The PDK used here is ASAP7 with modified .lib files: the timing, capacitance and power values were changed, while the .lef, .gds and wire RC files are unchanged. All results below are for the modified .lib, and differ from what the original PDK gives.

--- src/rtl/program_loader.sv ---
// program_loader
//   Turns the debug UART byte stream into instruction-memory writes.
//   Every 4 bytes (big-endian, first byte -> [31:24]) make one word. The word
//   goes to the fetch stage's preload port at the next free word address.
//   Loading stops on HALT_WORD, which is itself written, or when the last
//   memory address has been written; the latter sets o_overflow.
//   The preload flag stays high from the first complete word through a
//   one-cycle FLUSH. This lets the memory capture the final word. After that
//   the pipeline is released through o_load_done.
//
// Optional feature (macro PROGRAM_LOADER_CHECKSUM_EN):
//   All program bytes, including the HALT_WORD bytes, are XORed together.
//   After FLUSH the CHECK state waits for one extra byte and compares it with
//   that XOR; a difference sets o_checksum_err. The overflow path goes
//   straight to DONE. When the macro is undefined there is no CHECK state and
//   o_checksum_err is tied to 0.
//
// Ports
//   i_clk, i_rst                clock, synchronous active-high reset
//   i_start                     1-cycle pulse; starts a load from IDLE or DONE
//   i_rx_data / i_rx_valid      received byte and its 1-cycle strobe
//   o_preload_flag              memory write enable toward fetch (level)
//   o_preload_address           word address of the current word
//   o_preload_instruction       current complete word
//   o_busy                      high while receiving or flushing
//   o_load_done                 high in DONE
//   o_overflow                  sticky: memory filled before HALT_WORD
//   o_checksum_err              sticky: checksum byte mismatch
module program_loader #(
    parameter int unsigned     LEN               = 32,
    parameter int unsigned     RAM_DEPTH_PROGRAM = 32,
    parameter logic [LEN-1:0]  HALT_WORD         = {LEN{1'b1}}
) (
    input  logic           i_clk,
    input  logic           i_rst,
    input  logic           i_start,
    input  logic [7:0]     i_rx_data,
    input  logic           i_rx_valid,
    output logic           o_preload_flag,
    output logic [LEN-1:0] o_preload_address,
    output logic [LEN-1:0] o_preload_instruction,
    output logic           o_busy,
    output logic           o_load_done,
    output logic           o_overflow,
    output logic           o_checksum_err
);

    localparam logic [2:0] S_IDLE  = 3'd0;
    localparam logic [2:0] S_RECV  = 3'd1;
    localparam logic [2:0] S_FLUSH = 3'd2;
`ifdef PROGRAM_LOADER_CHECKSUM_EN
    localparam logic [2:0] S_CHECK = 3'd3;
`endif
    localparam logic [2:0] S_DONE  = 3'd4;

    localparam logic [LEN-1:0] LAST_ADDR = LEN'(RAM_DEPTH_PROGRAM - 1);

    logic [2:0]     state;
    logic [1:0]     byte_idx;
    logic [23:0]    byte_buf;
    logic [LEN-1:0] word_cnt;
    logic [31:0]    word_full;
    logic           word_is_halt;
    logic           at_last_addr;
    logic           byte_take;

    // The word is complete when the 4th byte is on i_rx_data; the first three
    // bytes are held in byte_buf.
    assign word_full    = {byte_buf, i_rx_data};
    assign word_is_halt = (LEN'(word_full) == HALT_WORD);
    assign at_last_addr = (word_cnt == LAST_ADDR);
    assign byte_take    = (state == S_RECV) && i_rx_valid;

    assign o_busy      = (state == S_RECV) || (state == S_FLUSH);
    assign o_load_done = (state == S_DONE);

    // Byte shift register. It needs no reset because byte_idx decides which
    // of its bytes are meaningful.
    always_ff @(posedge i_clk) begin
        if (byte_take && (byte_idx != 2'd3)) begin
            byte_buf <= {byte_buf[15:0], i_rx_data};
        end
    end

`ifdef PROGRAM_LOADER_CHECKSUM_EN
    logic [7:0] cs_acc;
`endif

    always_ff @(posedge i_clk) begin
        if (i_rst) begin
            state                 <= S_IDLE;
            byte_idx              <= 2'd0;
            word_cnt              <= '0;
            o_preload_flag        <= 1'b0;
            o_preload_address     <= '0;
            o_preload_instruction <= '0;
            o_overflow            <= 1'b0;
            o_checksum_err        <= 1'b0;
`ifdef PROGRAM_LOADER_CHECKSUM_EN
            cs_acc                <= 8'd0;
`endif
        end else begin
            case (state)
                S_IDLE, S_DONE: begin
                    // A byte that arrives with the start pulse is dropped,
                    // because byte_take is only true in RECV.
                    if (i_start) begin
                        state          <= S_RECV;
                        byte_idx       <= 2'd0;
                        word_cnt       <= '0;
                        o_preload_flag <= 1'b0;
                        o_overflow     <= 1'b0;
                        o_checksum_err <= 1'b0;
`ifdef PROGRAM_LOADER_CHECKSUM_EN
                        cs_acc         <= 8'd0;
`endif
                    end
                end
                S_RECV: begin
                    if (i_rx_valid) begin
`ifdef PROGRAM_LOADER_CHECKSUM_EN
                        cs_acc <= cs_acc ^ i_rx_data;
`endif
                        if (byte_idx != 2'd3) begin
                            byte_idx <= byte_idx + 2'd1;
                        end else begin
                            // Only complete words reach the outputs. The
                            // outputs keep this word until the next one is
                            // complete, so repeated writes are harmless.
                            byte_idx              <= 2'd0;
                            o_preload_instruction <= LEN'(word_full);
                            o_preload_address     <= word_cnt;
                            o_preload_flag        <= 1'b1;
                            word_cnt              <= word_cnt + 1'b1;
                            if (word_is_halt) begin
                                state <= S_FLUSH;
                            end else if (at_last_addr) begin
                                state      <= S_FLUSH;
                                o_overflow <= 1'b1;
                            end
                        end
                    end
                end
                S_FLUSH: begin
                    // The flag stayed high for this cycle so the memory
                    // captures the last word; drop it now.
                    o_preload_flag <= 1'b0;
`ifdef PROGRAM_LOADER_CHECKSUM_EN
                    state <= o_overflow ? S_DONE : S_CHECK;
`else
                    state <= S_DONE;
`endif
                end
`ifdef PROGRAM_LOADER_CHECKSUM_EN
                S_CHECK: begin
                    if (i_rx_valid) begin
                        o_checksum_err <= (i_rx_data != cs_acc);
                        state          <= S_DONE;
                    end
                end
`endif
                default: state <= S_IDLE;
            endcase
        end
    end

endmodule

--- config.mk ---
export PLATFORM = asap7
export DESIGN_NAME = program_loader
export DESIGN_NICKNAME = d
export VERILOG_FILES = /design/src/rtl/program_loader.sv
export SDC_FILE = /design/constraint.sdc
export NUM_CORES = 1
export LEC_CHECK = 0
export BC_NLDM_LIB_FILES = /design/modified/asap7sc7p5t_AO_RVT_FF_nldm_211120.lib /design/modified/asap7sc7p5t_INVBUF_RVT_FF_nldm_220122.lib /design/modified/asap7sc7p5t_OA_RVT_FF_nldm_211120.lib /design/modified/asap7sc7p5t_SIMPLE_RVT_FF_nldm_211120.lib /design/modified/asap7sc7p5t_SEQ_RVT_FF_nldm_220123.lib
export BUFFER_PORTS_ARGS = -buffer_cell BUFx2_ASAP7_75t_R
export CORE_MARGIN = 1.2
export CORE_UTILIZATION = 50
export CORNER = BC
export CTS_CLUSTER_DIAMETER = 5
export DETAILED_ROUTE_END_ITERATION = 7
export GPL_TIMING_DRIVEN = 0
export PLACE_DENSITY_LB_ADDON = 0.1
export SETUP_SLACK_MARGIN = 15.0
export SYNTH_ARGS = -nofsm -noshare
export SYNTH_HDL_FRONTEND = slang
export SYNTH_SLANG_ARGS = --single-unit
--- constraint.sdc ---
# times in ps, capacitances in fF
create_clock -name i_clk -period 340 [get_ports i_clk]
set_clock_uncertainty 5 [all_clocks]
set_input_delay 68 -clock i_clk [delete_from_list [all_inputs] [get_ports i_clk]]
set_output_delay 68 -clock i_clk [all_outputs]
set_load 0.5 [all_outputs]
--- asap7_excerpts/config.mk ---
# Excerpt of asap7/config.mk
# A value set with ?= is a default, which the design's own settings replace.
export DONT_USE_CELLS          = *x1p*_ASAP7* *xp*_ASAP7*
export DONT_USE_CELLS          += SDF* ICG*
export IO_PLACER_H             ?= M4
export IO_PLACER_V             ?= M5
export MIN_ROUTING_LAYER       ?= M2
export MIN_CLK_ROUTING_LAYER   ?= M4
export MAX_ROUTING_LAYER       ?= M7
--- asap7_excerpts/tech.lef ---
# Excerpt of asap7/lef/asap7_tech_1x_201209.lef
LAYER M2
  TYPE ROUTING ;
  DIRECTION HORIZONTAL ;
  WIDTH 0.018 ;
  PITCH 0.045 0.036 ;
END M2
LAYER M3
  TYPE ROUTING ;
  DIRECTION VERTICAL ;
  PITCH 0.036 ;
  WIDTH 0.018 ;
END M3
LAYER M4
  TYPE ROUTING ;
  DIRECTION HORIZONTAL ;
  PITCH 0.048 ;
  WIDTH 0.024 ;
END M4
LAYER M5
  TYPE ROUTING ;
  DIRECTION VERTICAL ;
  PITCH 0.048 ;
  WIDTH 0.024 ;
END M5
LAYER M6
  TYPE ROUTING ;
  DIRECTION HORIZONTAL ;
  PITCH 0.064 ;
  WIDTH 0.032 ;
END M6
LAYER M7
  TYPE ROUTING ;
  DIRECTION VERTICAL ;
  PITCH 0.064 ;
  WIDTH 0.032 ;
  TYPE ROUTING ;
  DIRECTION VERTICAL ;
END M7
# Excerpt of asap7/lef/asap7sc7p5t_28_R_1x_220121a.lef
SITE asap7sc7p5t
  CLASS CORE ;
  SIZE 0.054 BY 0.270 ;
END asap7sc7p5t
--- asap7_excerpts/setRC.tcl ---
# Excerpt of asap7/setRC.tcl
# Resistance in kohm and capacitance in fF, per um of wire. Final timing uses extracted values instead.
set_layer_rc -layer M2 -resistance 4.62311E-02 -capacitance 1.84542E-01
set_layer_rc -layer M3 -resistance 3.63251E-02 -capacitance 1.53955E-01
set_layer_rc -layer M4 -resistance 2.03083E-02 -capacitance 1.89434E-01
set_layer_rc -layer M5 -resistance 1.93005E-02 -capacitance 1.71593E-01
set_layer_rc -layer M6 -resistance 1.18619E-02 -capacitance 1.76146E-01
set_layer_rc -layer M7 -resistance 1.25311E-02 -capacitance 1.47030E-01
set_wire_rc -signal -resistance 3.23151E-02 -capacitance 1.73323E-01
set_wire_rc -clock -resistance 5.13971E-02 -capacitance 1.44549E-01
--- asap7_excerpts/modified/cells.lib ---
/* modified .lib: these are not the original PDK's values */
/* Excerpt of the modified library that the flow read. Cells: for some kinds of gate, the type with
   the most instances after synthesis. It also covers part of the worst setup path after synthesis.
   Some of that path's arcs have their delay table, with only the index points near the path's slews
   and loads. The other tables are samples, cut to their first index points. Units and nominal
   conditions, the same in each file, are given once. Other cells, attributes and tables are
   omitted. */
/* /design/modified/asap7sc7p5t_AO_RVT_FF_nldm_211120.lib (modified) */
library (asap7sc7p5t_AO_RVT_FF_nldm_211120) {
  delay_model : table_lookup;
  capacitive_load_unit (1,ff);
  leakage_power_unit : "1pW";
  time_unit : "1ps";
  voltage_unit : "1V";
  nom_voltage : 0.77;
  lu_table_template (delay_template_7x7_x1) {
    variable_1 : input_net_transition;
    variable_2 : total_output_net_capacitance;
  }
  cell (AO21x1_ASAP7_75t_R) {
    area : 0.08748;
    leakage_power () {
      value : 112.361;
    }
    pin (Y) {
      direction : output;
      function : "(A1 * A2) + (B)";
      timing () {
        related_pin : "A1";
        timing_sense : positive_unate;
        timing_type : combinational;
        cell_rise (delay_template_7x7_x1) {
          index_1 ("5, 10, 20");
          index_2 ("0.72, 1.44");
          values ( \
            "11.198, 13.2638", \
            "11.9953, 14.0645", \
            "13.3155, 15.4225" \
          );
        }
      }
    }
    pin (A1) {
      direction : input;
      capacitance : 0.719209;
    }
    pin (A2) {
      direction : input;
      capacitance : 0.735641;
    }
    pin (B) {
      direction : input;
      capacitance : 0.735977;
    }
  }
}
/* /design/modified/asap7sc7p5t_INVBUF_RVT_FF_nldm_220122.lib (modified) */
library (asap7sc7p5t_INVBUF_RVT_FF_nldm_211120) {
  lu_table_template (delay_template_7x7_x1) {
    variable_1 : input_net_transition;
    variable_2 : total_output_net_capacitance;
  }
  power_lut_template (power_template_7x7_x1) {
    variable_1 : input_transition_time;
    variable_2 : total_output_net_capacitance;
  }
  cell (BUFx2_ASAP7_75t_R) {
    area : 0.0729;
    leakage_power () {
      value : 124.379;
    }
    pin (Y) {
      direction : output;
      function : "A";
    }
    pin (A) {
      direction : input;
      capacitance : 0.634746;
    }
  }
  cell (BUFx3_ASAP7_75t_R) {
    area : 0.08748;
    pin (Y) {
      direction : output;
      function : "A";
      timing () {
        related_pin : "A";
        timing_sense : positive_unate;
        timing_type : combinational;
        cell_fall (delay_template_7x7_x1) {
          index_1 ("20, 40, 80");
          index_2 ("5.76, 11.52, 23.04");
          values ( \
            "17.3807, 21.3269, 28.7746", \
            "21.3435, 25.3673, 32.8503", \
            "26.8919, 31.0101, 38.5507" \
          );
        }
      }
    }
    pin (A) {
      direction : input;
      capacitance : 0.762864;
    }
  }
  cell (INVx1_ASAP7_75t_R) {
    area : 0.04374;
    leakage_power () {
      value : 44.0319;
    }
    pin (Y) {
      direction : output;
      function : "!A";
      timing () {
        related_pin : "A";
        timing_sense : negative_unate;
        timing_type : combinational;
        cell_rise (delay_template_7x7_x1) {
          index_1 ("5, 10, 20");
          index_2 ("0.72, 1.44");
          values ( \
            "4.16993, 5.75549", \
            "5.35659, 7.10565", \
            "7.03594, 9.35923" \
          );
        }
      }
      internal_power () {
        related_pin : "A";
        rise_power (power_template_7x7_x1) {
          index_1 ("5, 10, 20");
          index_2 ("0.72, 1.44");
          values ( \
            "0.118647, 0.122195", \
            "0.114236, 0.116372", \
            "0.115777, 0.116611" \
          );
        }
      }
    }
    pin (A) {
      direction : input;
      capacitance : 1.03925;
    }
  }
}
/* /design/modified/asap7sc7p5t_OA_RVT_FF_nldm_211120.lib (modified) */
library (asap7sc7p5t_OA_RVT_FF_nldm_211120) {
  lu_table_template (delay_template_7x7_x1) {
    variable_1 : input_net_transition;
    variable_2 : total_output_net_capacitance;
  }
  power_lut_template (power_template_7x7_x1) {
    variable_1 : input_transition_time;
    variable_2 : total_output_net_capacitance;
  }
  cell (OA211x2_ASAP7_75t_R) {
    area : 0.11664;
    leakage_power () {
      value : 120.857;
    }
    pin (Y) {
      direction : output;
      function : "(A1 * B * C) + (A2 * B * C)";
      timing () {
        related_pin : "A1";
        timing_sense : positive_unate;
        timing_type : combinational;
        cell_rise (delay_template_7x7_x1) {
          index_1 ("5, 10, 20");
          index_2 ("1.44, 2.88, 5.76");
          values ( \
            "21.8757, 25.1352, 30.5186", \
            "23.4799, 26.6313, 32.0406", \
            "26.5687, 29.7965, 35.1855" \
          );
        }
      }
      internal_power () {
        related_pin : "C";
        when : "(!A1 * A2 * B)";
        rise_power (power_template_7x7_x1) {
          index_1 ("5, 10");
          index_2 ("1.44, 2.88");
          values ( \
            "0.22494, 0.23082", \
            "0.222854, 0.228535" \
          );
        }
      }
    }
    pin (A1) {
      direction : input;
      capacitance : 0.627753;
    }
    pin (A2) {
      direction : input;
      capacitance : 0.661686;
    }
    pin (B) {
      direction : input;
      capacitance : 0.50694;
    }
    pin (C) {
      direction : input;
      capacitance : 0.518823;
    }
  }
}
/* /design/modified/asap7sc7p5t_SIMPLE_RVT_FF_nldm_211120.lib (modified) */
library (asap7sc7p5t_SIMPLE_RVT_FF_nldm_250407) {
  lu_table_template (delay_template_7x7) {
    variable_1 : input_net_transition;
    variable_2 : total_output_net_capacitance;
  }
  cell (AND2x2_ASAP7_75t_R) {
    area : 0.08748;
    cell_leakage_power : 106.012;
    leakage_power () {
      value : 106.012;
    }
    pin (Y) {
      direction : output;
      function : "(A * B)";
      timing () {
        related_pin : "A";
        timing_sense : positive_unate;
        timing_type : combinational;
        cell_rise (delay_template_7x7) {
          index_1 ("5, 10, 20");
          index_2 ("1.44, 2.88, 5.76");
          values ( \
            "18.0316, 21.1191, 26.4451", \
            "19.2351, 22.3197, 27.6387", \
            "21.3831, 24.484, 29.8188" \
          );
        }
      }
    }
    pin (A) {
      direction : input;
      capacitance : 0.639046;
    }
    pin (B) {
      direction : input;
      capacitance : 0.652022;
    }
  }
  cell (NAND2x1_ASAP7_75t_R) {
    area : 0.08748;
    cell_leakage_power : 147.506;
    leakage_power () {
      value : 147.506;
    }
    pin (Y) {
      direction : output;
      function : "(!A) + (!B)";
      timing () {
        related_pin : "B";
        timing_sense : negative_unate;
        timing_type : combinational;
        cell_rise (delay_template_7x7) {
          index_1 ("5, 10, 20, 40");
          index_2 ("0.72, 1.44");
          values ( \
            "7.72472, 10.307", \
            "9.6768, 12.2963", \
            "12.4573, 15.9216", \
            "16.5288, 21.0676" \
          );
        }
      }
    }
    pin (A) {
      direction : input;
      capacitance : 1.2732;
    }
    pin (B) {
      direction : input;
      capacitance : 1.27505;
    }
  }
  cell (NOR2x1_ASAP7_75t_R) {
    area : 0.08748;
    cell_leakage_power : 58.2586;
    leakage_power () {
      value : 58.2586;
    }
    pin (Y) {
      direction : output;
      function : "(!A * !B)";
      timing () {
        related_pin : "A";
        timing_sense : negative_unate;
        timing_type : combinational;
        cell_rise (delay_template_7x7) {
          index_1 ("5, 10, 20");
          index_2 ("0.72, 1.44");
          values ( \
            "6.72714, 8.60009", \
            "7.93548, 9.86821", \
            "9.49221, 11.7966" \
          );
        }
      }
    }
    pin (A) {
      direction : input;
      capacitance : 1.49253;
    }
    pin (B) {
      direction : input;
      capacitance : 1.51274;
    }
  }
  cell (OR3x1_ASAP7_75t_R) {
    area : 0.08748;
    cell_leakage_power : 144.885;
    leakage_power () {
      value : 144.885;
    }
    pin (Y) {
      direction : output;
      function : "(A) + (B) + (C)";
    }
    pin (A) {
      direction : input;
      capacitance : 0.777897;
    }
    pin (B) {
      direction : input;
      capacitance : 0.729693;
    }
    pin (C) {
      direction : input;
      capacitance : 0.769059;
    }
  }
  cell (OR4x1_ASAP7_75t_R) {
    area : 0.10206;
    pin (Y) {
      direction : output;
      function : "(A) + (B) + (C) + (D)";
      timing () {
        related_pin : "D";
        timing_sense : positive_unate;
        timing_type : combinational;
        cell_fall (delay_template_7x7) {
          index_1 ("10, 20");
          index_2 ("0.72, 1.44, 2.88");
          values ( \
            "36.5186, 40.5157, 47.0515", \
            "38.6123, 42.6203, 49.1558" \
          );
        }
      }
    }
    pin (A) {
      direction : input;
      capacitance : 0.781747;
    }
    pin (B) {
      direction : input;
      capacitance : 0.730238;
    }
    pin (C) {
      direction : input;
      capacitance : 0.728677;
    }
    pin (D) {
      direction : input;
      capacitance : 0.750227;
    }
  }
  cell (OR5x2_ASAP7_75t_R) {
    area : 0.13122;
    pin (Y) {
      direction : output;
      function : "(A) + (B) + (C) + (D) + (E)";
      timing () {
        related_pin : "B";
        timing_sense : positive_unate;
        timing_type : combinational;
        cell_fall (delay_template_7x7) {
          index_1 ("40, 80");
          index_2 ("2.88, 5.76");
          values ( \
            "63.7907, 71.7216", \
            "74.1921, 82.3287" \
          );
        }
      }
    }
    pin (A) {
      direction : input;
      capacitance : 0.675043;
    }
    pin (B) {
      direction : input;
      capacitance : 0.621826;
    }
    pin (C) {
      direction : input;
      capacitance : 0.619459;
    }
    pin (D) {
      direction : input;
      capacitance : 0.619312;
    }
    pin (E) {
      direction : input;
      capacitance : 0.66926;
    }
  }
  cell (TIELOx1_ASAP7_75t_R) {
    area : 0.04374;
    cell_leakage_power : 2.70334;
    leakage_power () {
      value : 2.70334;
    }
    pin (L) {
      direction : output;
      function : "0";
    }
  }
  cell (XOR2x2_ASAP7_75t_R) {
    area : 0.16038;
    cell_leakage_power : 164.029;
    leakage_power () {
      value : 164.029;
    }
    pin (Y) {
      direction : output;
      function : "(A * !B) + (!A * B)";
      timing () {
        related_pin : "A";
        timing_sense : non_unate;
        timing_type : combinational;
        cell_rise (delay_template_7x7) {
          index_1 ("5, 10");
          index_2 ("1.44, 2.88, 5.76");
          values ( \
            "20.6544, 22.966, 26.901", \
            "21.9664, 24.2817, 28.2159" \
          );
        }
      }
    }
    pin (A) {
      direction : input;
      capacitance : 1.17507;
    }
    pin (B) {
      direction : input;
      capacitance : 1.27645;
    }
  }
}
/* /design/modified/asap7sc7p5t_SEQ_RVT_FF_nldm_220123.lib (modified) */
library (asap7sc7p5t_SEQ_RVT_FF_nldm_220123) {
  lu_table_template (delay_template_7x7) {
    variable_1 : input_net_transition;
    variable_2 : total_output_net_capacitance;
  }
  power_lut_template (passive_power_template_7x1) {
    variable_1 : input_transition_time;
  }
  cell (DFFHQNx1_ASAP7_75t_R) {
    area : 0.2916;
    leakage_power () {
      value : 325.508;
    }
    pin (QN) {
      direction : output;
      function : "IQN";
      timing () {
        related_pin : "CLK";
        timing_sense : non_unate;
        timing_type : rising_edge;
        cell_fall (delay_template_7x7) {
          index_1 ("5, 10");
          index_2 ("2.88, 5.76");
          values ( \
            "58.1917, 70.5957", \
            "60.333, 72.7356" \
          );
        }
      }
    }
    pin (CLK) {
      direction : input;
      capacitance : 0.54289;
      internal_power () {
        when : "(!D * !QN)";
        fall_power (passive_power_template_7x1) {
          index_1 ("5, 10");
          values ( \
            "0.598549, 0.593718" \
          );
        }
      }
    }
    pin (D) {
      direction : input;
      capacitance : 0.646204;
    }
    ff (IQN,IQNN) {
      clocked_on : "CLK";
      next_state : "!D";
    }
  }
}
(results with the modified .lib)
---- Cells and area after synthesis, for the excerpt's cell types ----
instances and area
  cell                           count  total area (sq um)
  DFFHQNx1                       127    37.033
  INVx1                          93     4.068
  OA211x2                        79     9.215
  NAND2x1                        46     4.024
  BUFx2                          45     3.280
  AND2x2                         40     3.499
  OR3x1                          38     3.324
  NOR2x1                         30     2.624
  AO21x1                         26     2.274
  OR4x1                          21     2.143
  XOR2x2                         6      0.962
  BUFx3                          2      0.175
  OR5x2                          1      0.131
  TIELOx1                        1      0.044
  types not in the excerpt (14)  89     10.119
  all cells                      644    82.916

---- Slew, load and delay along the worst setup path after synthesis ----
No wires, ideal clock.
start of the path
  kind .................................... register to register
  launch clock arrival .................... 0.0 ps
arcs
  cell      pins     edges       slew at the input (ps)  load (fF)  cell delay (ps)  arrival at the output (ps)
  DFFHQNx1  CLK->QN  rise->fall  0.0                     5.69       68.2             68.2
  OR5x2     B->Y     fall->fall  53.1                    5.32       74.0             142.1
  OR3x1     A->Y     fall->fall  34.6                    0.75       35.4             177.5
  OR4x1     D->Y     fall->fall  12.9                    2.85       47.6             225.0
  BUFx3     A->Y     fall->fall  28.9                    7.15       20.1             245.2
  OR4x1     C->Y     fall->fall  12.7                    1.28       39.8             284.9
  NAND2x1   B->Y     fall->rise  17.9                    0.65       11.5             296.5
end of the path
  data arrival time ....................... 296.5 ps
  data required time ...................... 314.8 ps
  setup slack ............................. 18.4 ps

(results with the modified .lib)
==> run summary <==
First-pass GRT wire length - 2720 um
Fin. Hold Viols - 0
DRC - 0
Initial Util - 0.511
Hold crit path type - in2reg
Inserted Clock Buffers - 17
Critical Path Start Type - flop
RSZ-0062 raised after global routing - no
Finished Layout Cells - 851
Setup TNS - 0 ps
Period utilization - 0.932
Avg WL per Cell - 1.98 um
Syn Area/Cell - 0.129 um2
IO Pins - 81
Synth cell types - 28
Synthesized area - 82.9 um2
Clock sink count - 127
Die ar. - 233 um2
Vias/cell - 7.05
Syn. warnings - 1
Gr usage total - 0.0912
# nets final - 756
R2R Path End - word_cnt[27]
Post-synth top area share - 0.447
Hold Startpoint - i_rst
Post-Synthesis Cells - 644
Clock Pin Slew Worst Setup and Hold Paths - 9 ps
Detailed Routing Iterations Pass 1 - 3
Slew margin rel. - 0.775
CTS Root Cell - BUFx4
Crit path DAT - 357 ps
Die H - 15.3 um
Floorplan row count - 47
HPWL Detailed - 1280 um
Most common cell in the netlist - DFFHQNx1
Worst vdd ir - 0.00360 V
Antenna cells - 0
CTS Hold Buffers Added - 0
Largest net degree at the start of global routing - 17
Vias in the first global route - 5,563
WS Path Type - reg2reg
Top_reg_cell synth - DFFHQNx1
Final GP Congestion - 0.566
Total power draw - 1.31 mW
Port bufs - 78
Max Clock Freq - 3160 MHz
Area Overhead vs Synth - 17.6%
Cells on Worst Hold Path - 2
Final wirelength - 1690 um
Status - finished, final reports clean
Maximum fanout along the worst path - 6
Skew-Pair Late Insertion Delay - 52 ps
Max-slew violation count - 0
Worst setup EP type - flop
Post-synth ARST share - 0
Post-route antenna net violation count - 0
Placed insts - 816
Synth cell count leaders - DFFHQNx1 (127), INVx1 (93), OA211x2 (79)
Final min period - 317 ps
Post-DP Area - 91.3 um2
Clk buf depth - 2
Grt total ovfl - 0
Area contributors post-synth - DFFHQNx1 (45%), OA211x2 (11%), INVx1 (4.9%)
Final setup fails - 0
R2R cell count - 5
Share of cells above drive strength 1 - 0.410
Leak Pwr - 111 nW
Core Region - 162 um2
Crit Reg-Reg Startpoint - word_cnt[15]
Cell area after layout - 97.5 um2
H-tree Lvls - 4
Worst reg2reg setup slack - 23 ps
Yosys reg bits - 127
Syn_nets - 656
Max-cap violations - 0
Die Wd - 15.3 um
CP Data Required Time - 381 ps
Power Dens Cells - 13,400 nW/um2
Area leader, netlist - DFFHQNx1
CTS tree - done
Sequential cell area fraction in the yosys report - 0.447
DR vias - 5,998
Slew @ Worst Pin - 71.9 ps
DR iter-0 viols - 139
Hold Path Sink - byte_idx[0]
[metal layers]
| layer | part of all wire | up-vias | routed length [um] | global-route usage |
|---|---|---|---|---|
| M7 | 0 | - | 0 | 0 |
| M6 | 0 | 0 | 0 | 0 |
| M5 | 0.027 | 0 | 46 | 0.0266 |
| M4 | 0.087 | 53 | 147 | 0.0311 |
| M3 | 0.45 | 310 | 762 | 0.168 |
| M2 | 0.43 | 3249 | 728 | 0.221 |
| M1 | - | 2386 | - | - |
[flip-flops by register name, summed over array words and instances (netlist names)]
signal	flops
byte_idx	2
state	3
o_preload_instruction	32
o_preload_address	32
word_cnt	32
o_preload_flag	1
byte_buf	24
o_overflow	1
[logic make-up after synthesis]
logic type                share of synthesized area
and+or+nand+nor                               0.245
AOI/OAI and AO/OA                             0.203
buffers and inverters                        0.0921
DFF                                           0.447
xor gates and xnor gates                     0.0135
other                                      0.000528
[metrics by stage]
stage | hold slack [ps] | util | setup slack (ps)
after floorplan | 44.9 | - | 18.4
after global placement | 46.3 | 0.562 | 6.34
after detailed placement | 47.9 | 0.562 | 4.88
after CTS | 18.6 | 0.599 | 17.0
after global routing | 17.0 | 0.601 | 15.8
final | 20.2 | 0.601 | 23.2
[worst max-delay path, stage by stage (launching register included)]
cell and delay [ps]:
DFFHQNx1 69, OR5x2 69, OR5x1 59, OR5x1 59
OA211x2 32, AO21x1 15
[area by class of cell]
type	instances	area, um2
fillers	903	64.9
multi-input cells	375	38.2
flip-flops and latches	127	37.1
repair buffers	81	5.95
clock buffers	28	5.64
inverters	93	4.07
plain buffers	48	3.57
well taps	94	2.74
clock inverters	4	0.233
tie cells	1	0.0437
[placed cells by master, fill, tap and decap left out, drive strengths merged]
cell,n
BUF,157
OR2,10
AND3,14
XOR2,6
NAND2,46
OA21,4
AO211,2
TIELO,1
DFFHQN,127
OA211,79
NOR2,30
AOI211,2
OAI22,1
OA31,2
OR4,21
AOI21,19
AND2,40
XNOR2,1
AND5,4
OAI21,11
AND4,9
INV,97
OR5,10
OR3,38
AO21,26
[report_power, final]
group	switching (mW)	internal (mW)
clock	0.247	0.380
combinational	0.0647	0.0511
sequential	0.0536	0.513
[what timing repair did]
item,in CTS,in global routing
setup buffers,1,2
gates resized for setup,3,1
gates cloned,0,0
setup endpoints to repair,8,3
pin swaps,1,1
[worst max-delay path by stage]
stage                       startpoint  depth (start not counted)  slack, ps           end
after floorplan            word_cnt[1]                          6         18  word_cnt[19]
after global placement     word_cnt[1]                          6          6  word_cnt[19]
after detailed placement   word_cnt[1]                          6          5  word_cnt[19]
after CTS                 word_cnt[15]                          5         17  word_cnt[27]
after global routing      word_cnt[11]                          6         16  word_cnt[19]
final                     word_cnt[15]                          5         23  word_cnt[27]
Note: power is estimated with default switching activity, not from simulation.
